This design was run with a modified .lib file in place of the original IHP SG13G2 PDK's. Gate delays, capacitances and power were changed (see the excerpt below), so these are not the results of the original IHP SG13G2. The PDK's .lef, .gds and wire RC files are unchanged.

$ cat config.mk
export PLATFORM = ihp-sg13g2
export DESIGN_NAME = crc_engine
export DESIGN_NICKNAME = d
export VERILOG_FILES = /design/src/rtl/crc_engine.sv
export SDC_FILE = /design/constraint.sdc
export NUM_CORES = 1
export LEC_CHECK = 0
export BUFFER_PORTS_ARGS = -buffer_cell sg13g2_buf_2
export CORE_MARGIN = 25
export CORE_UTILIZATION = 40
export CTS_CLUSTER_DIAMETER = 30
export DETAILED_ROUTE_END_ITERATION = 16
export LIB_FILES = /design/modified/sg13g2_stdcell_typ_1p20V_25C.lib
export PLACE_DENSITY = 0.71
export SLEW_MARGIN = 20
export SYNTH_ARGS = -nofsm -noshare
export SYNTH_HDL_FRONTEND = slang
export SYNTH_SLANG_ARGS = --single-unit
$ cat constraint.sdc
create_clock -name clk -period 1.35 [get_ports clk]
set_input_delay 0.135 -clock clk [delete_from_list [all_inputs] [get_ports clk]]
set_output_delay 0.135 -clock clk [all_outputs]
set_load 0.01 [all_outputs]
$ cat src/rtl/crc_engine.sv
// Streaming CRC engine: folds DATA_W message bits per accepted beat into a
// running CRC, then serialises the final CRC MSB-first on the output port.
module crc_engine #(
    parameter int unsigned      CRC_W   = 7,
    parameter logic [CRC_W-1:0] POLY    = 7'h09,
    parameter logic [CRC_W-1:0] INIT    = '0,
    parameter int unsigned      DATA_W  = 1,
    parameter logic [CRC_W-1:0] RESIDUE = '0
) (
    input  logic              clk,
    input  logic              rst,
    input  logic              in_valid,
    output logic              in_ready,
    input  logic [DATA_W-1:0] in_data,
    input  logic              in_first,
    input  logic              in_last,
    output logic              out_valid,
    input  logic              out_ready,
    output logic [DATA_W-1:0] out_data,
    output logic [CRC_W-1:0]  crc,
    output logic              frame_done,
    output logic              crc_ok,
    output logic              err
);

    localparam int unsigned NB    = (CRC_W + DATA_W - 1) / DATA_W;
    localparam int unsigned SR_W  = NB * DATA_W;
    localparam int unsigned CNT_W = (NB > 1) ? $clog2(NB) : 1;

    typedef enum logic [1:0] {
        IDLE,
        CALC,
        SEND
    } state_t;

    state_t             state, state_n;
    logic [CRC_W-1:0]   run, run_n;
    logic [CRC_W-1:0]   crc_n;
    logic [SR_W-1:0]    sr, sr_n;
    logic [CNT_W-1:0]   cnt, cnt_n;
    logic               in_ready_n;
    logic               out_valid_n;
    logic               frame_done_n;
    logic               crc_ok_n;
    logic               err_n;

    logic               accept_c;
    logic               load_c;
    logic [CRC_W-1:0]   base_c;
    logic [CRC_W-1:0]   step_c;

    // Applies DATA_W serial CRC steps, in_data MSB first.
    function automatic logic [CRC_W-1:0] crc_step(input logic [CRC_W-1:0] c_in,
                                                  input logic [DATA_W-1:0] d);
        logic [CRC_W-1:0] c;
        logic             fb;
        c = c_in;
        for (int i = DATA_W - 1; i >= 0; i--) begin
            fb = d[i] ^ c[CRC_W-1];
            c  = {c[CRC_W-2:0], 1'b0} ^ (fb ? POLY : '0);
        end
        return c;
    endfunction

    assign accept_c = in_valid & in_ready;
    // A first-flagged beat always restarts from the seed, even mid-frame.
    assign base_c   = (state == CALC && !in_first) ? run : INIT;
    assign step_c   = crc_step(base_c, in_data);
    assign load_c   = accept_c && in_last && (state == CALC || in_first);
    assign out_data = sr[SR_W-1 -: DATA_W];

    always_comb begin
        state_n      = state;
        run_n        = run;
        crc_n        = crc;
        sr_n         = sr;
        cnt_n        = cnt;
        crc_ok_n     = crc_ok;
        frame_done_n = 1'b0;
        err_n        = 1'b0;

        case (state)
            IDLE: begin
                if (accept_c) begin
                    if (in_first) begin
                        run_n   = step_c;
                        state_n = CALC;
                    end else begin
                        err_n = 1'b1;
                    end
                end
            end
            CALC: begin
                if (accept_c) begin
                    run_n = step_c;
                end
            end
            SEND: begin
                if (out_ready) begin
                    sr_n = sr << DATA_W;
                    if (cnt == CNT_W'(NB - 1)) begin
                        cnt_n   = '0;
                        state_n = IDLE;
                    end else begin
                        cnt_n = cnt + CNT_W'(1);
                    end
                end
            end
            default: state_n = IDLE;
        endcase

        // Frame completion: publish result, left-justify it for serialisation.
        if (load_c) begin
            crc_n        = step_c;
            sr_n         = SR_W'(step_c) << (SR_W - CRC_W);
            cnt_n        = '0;
            frame_done_n = 1'b1;
            crc_ok_n     = (step_c == RESIDUE);
            state_n      = SEND;
        end

        in_ready_n  = (state_n != SEND);
        out_valid_n = (state_n == SEND);
    end

    always_ff @(posedge clk) begin
        if (!rst) begin
            state      <= IDLE;
            run        <= INIT;
            crc        <= INIT;
            sr         <= '0;
            cnt        <= '0;
            in_ready   <= 1'b1;
            out_valid  <= 1'b0;
            frame_done <= 1'b0;
            crc_ok     <= 1'b0;
            err        <= 1'b0;
        end else begin
            state      <= state_n;
            run        <= run_n;
            crc        <= crc_n;
            sr         <= sr_n;
            cnt        <= cnt_n;
            in_ready   <= in_ready_n;
            out_valid  <= out_valid_n;
            frame_done <= frame_done_n;
            crc_ok     <= crc_ok_n;
            err        <= err_n;
        end
    end

endmodule

$ cat ihp-sg13g2_excerpts/config.mk
# From ihp-sg13g2/config.mk (excerpt)
# The design's config.mk overrides what is set with ?=.
export DONT_USE_CELLS += \
sg13g2_lgcp_1 \
sg13g2_sighold \
sg13g2_slgcp_1 \
sg13g2_dfrbp_2
export MIN_ROUTING_LAYER    ?= Metal2
export MAX_ROUTING_LAYER    ?= Metal5
$ cat ihp-sg13g2_excerpts/tech.lef
# From ihp-sg13g2/lef/sg13g2_tech.lef (excerpt)
LAYER Metal1
  TYPE ROUTING ;
  DIRECTION HORIZONTAL ;
  PITCH 0.42 ;
  WIDTH 0.16 ;
END Metal1
LAYER Metal2
  TYPE ROUTING ;
  DIRECTION VERTICAL ;
  PITCH 0.48 ;
  WIDTH 0.20 ;
END Metal2
LAYER Metal3
  TYPE ROUTING ;
  DIRECTION HORIZONTAL ;
  PITCH 0.42 ;
  WIDTH 0.20 ;
END Metal3
LAYER Metal4
  TYPE ROUTING ;
  DIRECTION VERTICAL ;
  PITCH 0.48 ;
  WIDTH 0.20 ;
END Metal4
LAYER Metal5
  TYPE ROUTING ;
  DIRECTION HORIZONTAL ;
  PITCH 0.42 ;
  WIDTH 0.20 ;
END Metal5
# From ihp-sg13g2/lef/sg13g2_stdcell.lef (excerpt)
SITE CoreSite
  CLASS CORE ;
  SIZE 0.48 BY 3.78 ;
END CoreSite
$ cat ihp-sg13g2_excerpts/setRC.tcl
# From ihp-sg13g2/setRC.tcl (excerpt)
# kohm/um and pF/um, for estimates until the routed wires are extracted.
set_layer_rc -layer Metal2 -resistance 2.53519E-03 -capacitance 1.69121E-04
set_layer_rc -layer Metal3 -resistance 1.54329E-03 -capacitance 1.82832E-04
set_layer_rc -layer Metal4 -resistance 6.31424E-04 -capacitance 1.66454E-04
set_layer_rc -layer Metal5 -resistance 6.84051E-04 -capacitance 8.57431E-05
set_wire_rc -signal -resistance 2.07259E-03 -capacitance 1.73072E-04
set_wire_rc -clock -resistance 2.48603E-03 -capacitance 1.44812E-04
$ cat ihp-sg13g2_excerpts/modified/cells.lib
/* modified .lib: these are not the original PDK's values */
/* An excerpt, not the whole library; the values are the modified ones that the flow read. It holds,
   for a selection of cell families, the type with the most total area after synthesis. Some cells
   of the worst setup path after synthesis are included. Some of that path's arcs have their delay
   table, with only the index points near the path's slews and loads. Where several tables fit an
   arc's edges, the slowest sets its delay; tables that set no delay on this path are left out. The
   other tables are samples, cut to their first index points. Everything else is left out. */
/* /design/modified/sg13g2_stdcell_typ_1p20V_25C.lib (modified) */
library (sg13g2_stdcell_typ_1p20V_25C) {
  delay_model : table_lookup;
  capacitive_load_unit (1,pf);
  leakage_power_unit : "1pW";
  time_unit : "1ns";
  voltage_unit : "1V";
  nom_voltage : 1.2;
  power_lut_template (POWER_7x7ds1) {
    variable_1 : input_transition_time;
    variable_2 : total_output_net_capacitance;
  }
  lu_table_template (TIMING_DELAY_7x7ds1) {
    variable_1 : input_net_transition;
    variable_2 : total_output_net_capacitance;
  }
  power_lut_template (passive_POWER_7x1ds1) {
    variable_1 : input_transition_time;
  }
  cell (sg13g2_a21oi_1) {
    area : 9.072;
    cell_leakage_power : 185.453;
    pin (Y) {
      direction : "output";
      function : "!((A1*A2)+B1)";
      timing () {
        related_pin : "A2";
        timing_sense : negative_unate;
        timing_type : combinational;
        cell_rise (TIMING_DELAY_7x7ds1) {
          index_1 ("0.0186, 0.0966");
          index_2 ("0.001, 0.0234");
          values ( \
            "0.0868139, 0.294593", \
            "0.131337, 0.347026" \
          );
        }
      }
      internal_power () {
        related_pin : "B1";
        rise_power (POWER_7x7ds1) {
          index_1 ("0.0186, 0.0966");
          index_2 ("0.001, 0.0234");
          values ( \
            "0.00182997, 0.00219508", \
            "0.00178146, 0.00199201" \
          );
        }
      }
    }
    pin (A1) {
      direction : "input";
      capacitance : 0.00295364;
    }
    pin (A2) {
      direction : "input";
      capacitance : 0.0029885;
    }
    pin (B1) {
      direction : "input";
      capacitance : 0.00282072;
    }
  }
  cell (sg13g2_and2_1) {
    area : 9.072;
    cell_leakage_power : 185.774;
    pin (X) {
      direction : "output";
      function : "(A*B)";
      timing () {
        related_pin : "A";
        timing_sense : positive_unate;
        timing_type : combinational;
        cell_rise (TIMING_DELAY_7x7ds1) {
          index_1 ("0.0186, 0.0966, 0.174");
          index_2 ("0.001, 0.0234, 0.039");
          values ( \
            "0.0689494, 0.140485, 0.185936", \
            "0.102427, 0.174975, 0.220347", \
            "0.124395, 0.197803, 0.24341" \
          );
        }
      }
    }
    pin (A) {
      direction : "input";
      capacitance : 0.00264426;
    }
    pin (B) {
      direction : "input";
      capacitance : 0.00263756;
    }
  }
  cell (sg13g2_buf_8) {
    area : 23.5872;
    cell_leakage_power : 658.056;
    pin (X) {
      direction : "output";
      function : "A";
      timing () {
        related_pin : "A";
        timing_sense : positive_unate;
        timing_type : combinational;
        cell_rise (TIMING_DELAY_7x7ds1) {
          index_1 ("0.0186, 0.0966");
          index_2 ("0.001, 0.1872, 0.312");
          values ( \
            "0.0726315, 0.167324, 0.224351", \
            "0.121782, 0.218004, 0.274837" \
          );
        }
      }
    }
    pin (A) {
      direction : "input";
      capacitance : 0.00650999;
    }
  }
  cell (sg13g2_dfrbpq_1) {
    area : 48.9888;
    cell_leakage_power : 536.042;
    pin (Q) {
      direction : "output";
      function : "IQ";
      timing () {
        related_pin : "CLK";
        timing_sense : non_unate;
        timing_type : rising_edge;
        cell_rise (TIMING_DELAY_7x7ds1) {
          index_1 ("0.0186, 0.0966, 0.174");
          index_2 ("0.0234, 0.039, 0.0648");
          values ( \
            "0.223772, 0.267521, 0.340109", \
            "0.262299, 0.306165, 0.378392", \
            "0.288102, 0.331958, 0.404174" \
          );
        }
      }
    }
    pin (CLK) {
      direction : "input";
      capacitance : 0.00218805;
      internal_power () {
        rise_power (passive_POWER_7x1ds1) {
          index_1 ("0.0186, 0.0966");
          values ( \
            "0.00806416, 0.00778216" \
          );
        }
      }
    }
    pin (D) {
      direction : "input";
      capacitance : 0.0011215;
    }
    pin (RESET_B) {
      direction : "input";
      capacitance : 0.00401846;
    }
    ff (IQ,IQN) {
      clear : "RESET_B'";
      clocked_on : "CLK";
      next_state : "D";
    }
  }
  cell (sg13g2_inv_1) {
    area : 5.4432;
    cell_leakage_power : 51.6626;
    pin (Y) {
      direction : "output";
      function : "!(A)";
      timing () {
        related_pin : "A";
        timing_sense : negative_unate;
        timing_type : combinational;
        cell_rise (TIMING_DELAY_7x7ds1) {
          index_1 ("0.0186, 0.0966");
          index_2 ("0.001, 0.0234, 0.039");
          values ( \
            "0.0316696, 0.130741, 0.197331", \
            "0.0613434, 0.196164, 0.265407" \
          );
        }
      }
    }
    pin (A) {
      direction : "input";
      capacitance : 0.0031542;
    }
  }
  cell (sg13g2_mux2_1) {
    area : 18.144;
    cell_leakage_power : 261.119;
    pin (X) {
      direction : "output";
      function : "(!S*A0)+(S*A1)";
    }
    pin (A0) {
      direction : "input";
      capacitance : 0.00222444;
    }
    pin (A1) {
      direction : "input";
      capacitance : 0.00230769;
    }
    pin (S) {
      direction : "input";
      capacitance : 0.00404025;
    }
  }
  cell (sg13g2_mux2_2) {
    area : 19.9584;
    pin (X) {
      direction : "output";
      function : "(!S*A0)+(S*A1)";
      timing () {
        related_pin : "S";
        timing_sense : positive_unate;
        timing_type : combinational;
        when : "(!A0 * A1)";
        cell_fall (TIMING_DELAY_7x7ds1) {
          index_1 ("0.0966, 0.174, 0.3294");
          index_2 ("0.001, 0.0468");
          values ( \
            "0.242778, 0.361665", \
            "0.279323, 0.399798", \
            "0.337727, 0.463248" \
          );
        }
      }
    }
    pin (A0) {
      direction : "input";
      capacitance : 0.00221766;
    }
    pin (A1) {
      direction : "input";
      capacitance : 0.00230022;
    }
    pin (S) {
      direction : "input";
      capacitance : 0.00403374;
    }
  }
  cell (sg13g2_nand2_2) {
    area : 10.8864;
    pin (Y) {
      direction : "output";
      function : "!(A*B)";
      timing () {
        related_pin : "B";
        timing_sense : negative_unate;
        timing_type : combinational;
        cell_fall (TIMING_DELAY_7x7ds1) {
          index_1 ("0.0186, 0.0966");
          index_2 ("0.001, 0.0468");
          values ( \
            "0.0513159, 0.203773", \
            "0.0877539, 0.260334" \
          );
        }
      }
    }
    pin (A) {
      direction : "input";
      capacitance : 0.00508837;
    }
    pin (B) {
      direction : "input";
      capacitance : 0.00519895;
    }
  }
  cell (sg13g2_nand3_1) {
    area : 9.072;
    cell_leakage_power : 72.3634;
    pin (Y) {
      direction : "output";
      function : "!(A*B*C)";
    }
    pin (A) {
      direction : "input";
      capacitance : 0.00262059;
    }
    pin (B) {
      direction : "input";
      capacitance : 0.00273864;
    }
    pin (C) {
      direction : "input";
      capacitance : 0.00271104;
    }
  }
  cell (sg13g2_nor2_1) {
    area : 7.2576;
    cell_leakage_power : 101.996;
    pin (Y) {
      direction : "output";
      function : "!(A+B)";
      internal_power () {
        related_pin : "B";
        rise_power (POWER_7x7ds1) {
          index_1 ("0.0186, 0.0966, 0.174");
          index_2 ("0.001, 0.0234, 0.039");
          values ( \
            "0.00225438, 0.00267604, 0.00267857", \
            "0.00217019, 0.00242041, 0.00245625", \
            "0.00232571, 0.00239808, 0.0024173" \
          );
        }
      }
    }
    pin (A) {
      direction : "input";
      capacitance : 0.00340556;
    }
    pin (B) {
      direction : "input";
      capacitance : 0.00326935;
    }
  }
  cell (sg13g2_nor2b_2) {
    area : 12.7008;
    pin (Y) {
      direction : "output";
      function : "!(A+!B_N)";
      timing () {
        related_pin : "B_N";
        timing_sense : positive_unate;
        timing_type : combinational;
        cell_rise (TIMING_DELAY_7x7ds1) {
          index_1 ("0.0966, 0.174, 0.3294");
          index_2 ("0.001, 0.0468");
          values ( \
            "0.115418, 0.249606", \
            "0.140412, 0.275384", \
            "0.177107, 0.313663" \
          );
        }
      }
    }
    pin (A) {
      direction : "input";
      capacitance : 0.00635225;
    }
    pin (B_N) {
      direction : "input";
      capacitance : 0.00300213;
    }
  }
  cell (sg13g2_o21ai_1) {
    area : 9.072;
    cell_leakage_power : 131.706;
    pin (Y) {
      direction : "output";
      function : "!((A1+A2)*B1)";
      timing () {
        related_pin : "A1";
        timing_sense : negative_unate;
        timing_type : combinational;
        cell_rise (TIMING_DELAY_7x7ds1) {
          index_1 ("0.0186, 0.0966, 0.174");
          index_2 ("0.001, 0.0234, 0.039");
          values ( \
            "0.0641678, 0.214682, 0.317745", \
            "0.0915344, 0.245791, 0.349125", \
            "0.109329, 0.272414, 0.376127" \
          );
        }
      }
    }
    pin (A1) {
      direction : "input";
      capacitance : 0.00289953;
    }
    pin (A2) {
      direction : "input";
      capacitance : 0.00287292;
    }
    pin (B1) {
      direction : "input";
      capacitance : 0.00276028;
    }
  }
  cell (sg13g2_or4_1) {
    area : 14.5152;
    cell_leakage_power : 103.01;
    pin (X) {
      direction : "output";
      function : "(A+B+C+D)";
      timing () {
        related_pin : "A";
        timing_sense : positive_unate;
        timing_type : combinational;
        cell_rise (TIMING_DELAY_7x7ds1) {
          index_1 ("0.0186, 0.0966");
          index_2 ("0.001, 0.0234");
          values ( \
            "0.108756, 0.220878", \
            "0.178114, 0.28999" \
          );
        }
      }
    }
    pin (A) {
      direction : "input";
      capacitance : 0.00194089;
    }
    pin (B) {
      direction : "input";
      capacitance : 0.00187286;
    }
    pin (C) {
      direction : "input";
      capacitance : 0.00184829;
    }
    pin (D) {
      direction : "input";
      capacitance : 0.00178672;
    }
  }
  cell (sg13g2_tiehi) {
    area : 7.2576;
    cell_leakage_power : 96.9704;
    pin (L_HI) {
      direction : "output";
      function : "1";
    }
  }
  cell (sg13g2_xnor2_1) {
    area : 14.5152;
    cell_leakage_power : 161.657;
    pin (Y) {
      direction : "output";
      function : "!(A^B)";
      timing () {
        related_pin : "A";
        timing_sense : non_unate;
        timing_type : combinational;
        cell_rise (TIMING_DELAY_7x7ds1) {
          index_1 ("0.0186, 0.0966");
          index_2 ("0.001, 0.0234, 0.039");
          values ( \
            "0.0734347, 0.25166, 0.373068", \
            "0.110616, 0.295087, 0.416987" \
          );
        }
      }
    }
    pin (A) {
      direction : "input";
      capacitance : 0.00528448;
    }
    pin (B) {
      direction : "input";
      capacitance : 0.00478301;
    }
  }
}
Results with the modified .lib:
== The excerpt's cells in the synthesized netlist ==
Instances and area
  dfrbpq_1: number 30, area 1469.7 sq um
  a21oi_1: number 14, area 127.0 sq um
  nor2_1: number 17, area 123.4 sq um
  nand3_1: number 11, area 99.8 sq um
  and2_1: number 10, area 90.7 sq um
  mux2_1: number 5, area 90.7 sq um
  o21ai_1: number 7, area 63.5 sq um
  inv_1: number 9, area 49.0 sq um
  buf_8: number 2, area 47.2 sq um
  mux2_2: number 2, area 39.9 sq um
  xnor2_1: number 2, area 29.0 sq um
  or4_1: number 1, area 14.5 sq um
  nor2b_2: number 1, area 12.7 sq um
  nand2_2: number 1, area 10.9 sq um
  tiehi: number 1, area 7.3 sq um
  types not in the excerpt (14): number 35, area 364.5 sq um
  total: number 148, area 2639.7 sq um

== Slew, load and delay along the worst setup path after synthesis ==
No wires, ideal clock.
Start of the path
  kind: register to register
  launch clock arrival: 0.0000 ns
Arc by arc
  dfrbpq_1: arc CLK->Q, transitions rise->rise, input transition 0.0000 ns, fanout 6, load 0.0238 pF, arc delay 0.2158 ns
  nor2b_2: arc B_N->Y, transitions rise->rise, input transition 0.1059 ns, fanout 3, load 0.0110 pF, arc delay 0.1478 ns
  nand2_2: arc B->Y, transitions rise->fall, input transition 0.0724 ns, fanout 9, load 0.0310 pF, arc delay 0.1853 ns
  mux2_2: arc S->X, transitions fall->fall, input transition 0.1599 ns, fanout 1, load 0.0029 pF, arc delay 0.2778 ns
  a21oi_1: arc A2->Y, transitions fall->rise, input transition 0.0553 ns, fanout 1, load 0.0034 pF, arc delay 0.1300 ns
  nor2_1: arc B->Y, transitions rise->fall, input transition 0.0932 ns, fanout 1, load 0.0011 pF, arc delay 0.0423 ns
End of the path
  arrival: 0.9990 ns
  required time: 1.2223 ns
  setup slack: 0.2233 ns

Results with the modified .lib:
==> impl_metrics.json <==
{
  "syn_area_um2": 2640,
  "arrival_ns": 1.38,
  "place_area_um2": 3020,
  "design.portCount": 20,
  "cts-root-buf": "buf_4",
  "wl_mm": 4.40,
  "r2r_start": "out_valid",
  "drtPass1Iterations": 5,
  "ir_drop_mv": 2.02,
  "n_antenna_cell": 0,
  "p_comb_share_pct": 7.1,
  "die_height_um": 131,
  "min_path_type": "primary input to flip-flop",
  "r2r_slack_ns": 0.11,
  "metal2_length_mm": 2.44,
  "start_util_pct": 41.2,
  "yosys_warnings": 1,
  "routed.top_layer": "Metal4",
  "mostFrequentLayoutCell": "tiehi",
  "layout.nets": 226,
  "io_buffers": 19,
  "cts_made_buffers": 9,
  "ys_types": 29,
  "wl_per_cell_um": 20.1,
  "final_max_slew_viol_count": 0,
  "dieArea_um2": 17200,
  "fin_setup_tns_ns": 0,
  "grt_pass1_wl_mm": 7.29,
  "status": "finished clean",
  "postSynthCellCount": 148,
  "worst-slew-pin-transition_ns": 0.271,
  "final_antenna_net_count": 0,
  "leakagePower_nw": 327,
  "hold_depth": 2,
  "grt_overflow": 0,
  "hold_path_end": "err",
  "drt_iter0_drc": 87,
  "post-route-drc-count": 0,
  "r2r-end": "crc[0]",
  "synthFlopType": "dfrbpq_1",
  "switchingPower_uw": 255,
  "cts_tree": "built",
  "stdcell_area_um2": 3250,
  "via_per_inst": 5.27,
  "seqPwrFrac_pct": 59.2,
  "grt_pass1_vias": 1218,
  "grt_usage_pct": 3.87,
  "grt_setup_unrepaired": "false",
  "clock_sinks": 30,
  "ys_ff_latch": 30,
  "worstSetupEndpointType": "flip-flop",
  "syn_avg_cell_area_um2": 17.8,
  "clk_pin_slew_ns": 0.05,
  "hold_viol_final": 0,
  "skew_ns": 0.00614,
  "via_count": 1154,
  "grt_max_degree": 9,
  "drv_fanout": 0,
  "r2r_cells": 5,
  "cts.path.max_buffers": 2,
  "criticalPathCategory": "flip-flop to flip-flop",
  "dieWidth_um": 131,
  "max_freq_mhz": 807,
  "cp.required_ns": 1.49,
  "start_kind": "flip-flop",
  "period_minus_slack_ns": 1.24,
  "slew_headroom_pct": 89.2,
  "hp-start": "in_first",
  "drive_gt1_share_pct": 21.0,
  "clock_latency_ns": 0.29,
  "finalSetupViolCount": 0,
  "grt_antenna_before_repair": 0,
  "h-tree-depth": 3,
  "synth.yosys.seq_area_share_pct": 55.7,
  "intPower_mw": 1.27,
  "holdBufCountCts": 0,
  "area_growth_pct": 23.0,
  "fin_crit_sh_pct": 91.8,
  "clockPowerShare_pct": 33.7,
  "hpwl_mm": 3.32,
  "row_count": 21,
  "globalplace.congestion": 0.480,
  "well_tap_count": 0,
  "layout_common_cells": "tiehi (30), dfrbpq_1 (28), buf_2 (25)",
  "route.metal3.wl_mm": 1.89,
  "core_area_um2": 6400,
  "cp_max_fo": 6,
  "wl_metal4_um": 65,
  "powerDensity_nw_per_um2": 470,
  "switching_share_pct": 16.7,
  "cap_viol_max_count": 0
}
==> power by group through the flow <==
stage | registers [mW] | logic [mW] | clock network, mW
floorplan | 0.912 | 0.0726 | 0
global placement | 0.913 | 0.0986 | 0
global route | 0.903 | 0.123 | 0.571
finish | 0.902 | 0.108 | 0.515
CTS | 0.901 | 0.100 | 0.530
detailed placement | 0.913 | 0.0993 | 0
==> layout make-up <==
cell class	count	area (um2)
clock buffer	11	149
fill	385	3160
inverter	9	49.0
multi-input combinational	102	1050
sequential	30	1470
tie	30	218
timing repair buffer	37	310
==> synth_stat cells, types with 2 or more instances <==
cell type / n / area share [%]
nor3_1: 6 / 2.1
nand2_1: 5 / 1.4
xnor2_1: 2 / 1.1
nor2_1: 17 / 4.7
a21oi_1: 14 / 4.8
buf_1: 2 / 0.55
inv_1: 9 / 1.9
and3_1: 2 / 0.96
buf_4: 2 / 1.1
dfrbpq_1: 30 / 56
mux2_2: 2 / 1.5
and2_1: 10 / 3.4
mux2_1: 5 / 3.4
nor2b_1: 2 / 0.69
nand2b_1: 3 / 1.0
a22oi_1: 6 / 2.5
o21ai_1: 7 / 2.4
buf_8: 2 / 1.8
nand3_1: 11 / 3.8
nor4_1: 2 / 0.82
==> layer usage <==
metal | track usage, % | vias up
Metal1 | - | 644
Metal2 | 10.3 | 502
Metal3 | 5.74 | 8
Metal4 | 0 | 0
Metal5 | 0 | -
==> timing repair <==
action	4_1_cts	5_1_grt
pin swaps	0	3
hold endpoints to repair	0	0
setup buffers	0	6
resized for setup	1	5
endpoints found under the setup margin	2	16
==> stage by stage <==
| step | utilization [%] | cells | hold slack, ns | power, mW | setup WS (ns) |
|---|---|---|---|---|---|
| floorplan | - | 177 | 0.267 | 0.985 | 0.223 |
| global placement | 47.2 | 202 | 0.333 | 1.01 | 0.0571 |
| detailed placement | 47.2 | 202 | 0.336 | 1.01 | 0.00228 |
| CTS | 49.6 | 213 | 0.0475 | 1.53 | 0.0211 |
| global route | 50.7 | 219 | 0.0459 | 1.60 | 0.00429 |
| finish | 50.7 | 219 | 0.0581 | 1.53 | 0.110 |
==> worst max path at each step <==
stage               from     end  slack, ns
3_5_place_dp   out_valid  crc[0]      0.002
6_report       out_valid  crc[0]       0.11
4_1_cts        out_valid  crc[0]       0.02
5_1_grt        out_valid  crc[0]      0.004
3_3_place_gp    in_valid   sr[0]       0.06
2_1_floorplan  out_valid   sr[5]       0.22
==> critical path, cell delays in order, from the launching register on <==
cell and delay [ns]:
dfrbpq_2 0.22, nand2b_2 0.24, nor3_2 0.10, xnor2_1 0.17, nand2b_2 0.24, a21oi_1 0.13
==> cell families (layout without fill, tap and decap cells) <==
logic type,count (synthesis),after routing,synth area share [%]
compound gates,28,28,10.2
mux,7,7,4.95
xor+xnor,3,3,1.65
other cells,1,30,0.275
buf+inv,15,57,5.29
flops,30,30,55.7
simple gates,64,64,21.9
==> sequential cells by signal, summed over array words and instances (netlist names) <==
| signal | flops |
|---|---|
| cnt | 3 |
| frame_done | 1 |
| run | 7 |
| crc_ok | 1 |
| sr | 7 |
| err | 1 |
| crc | 7 |
| state | 1 |
| out_valid | 1 |
| in_ready | 1 |
Note: power is estimated with default switching activity, not from simulation.
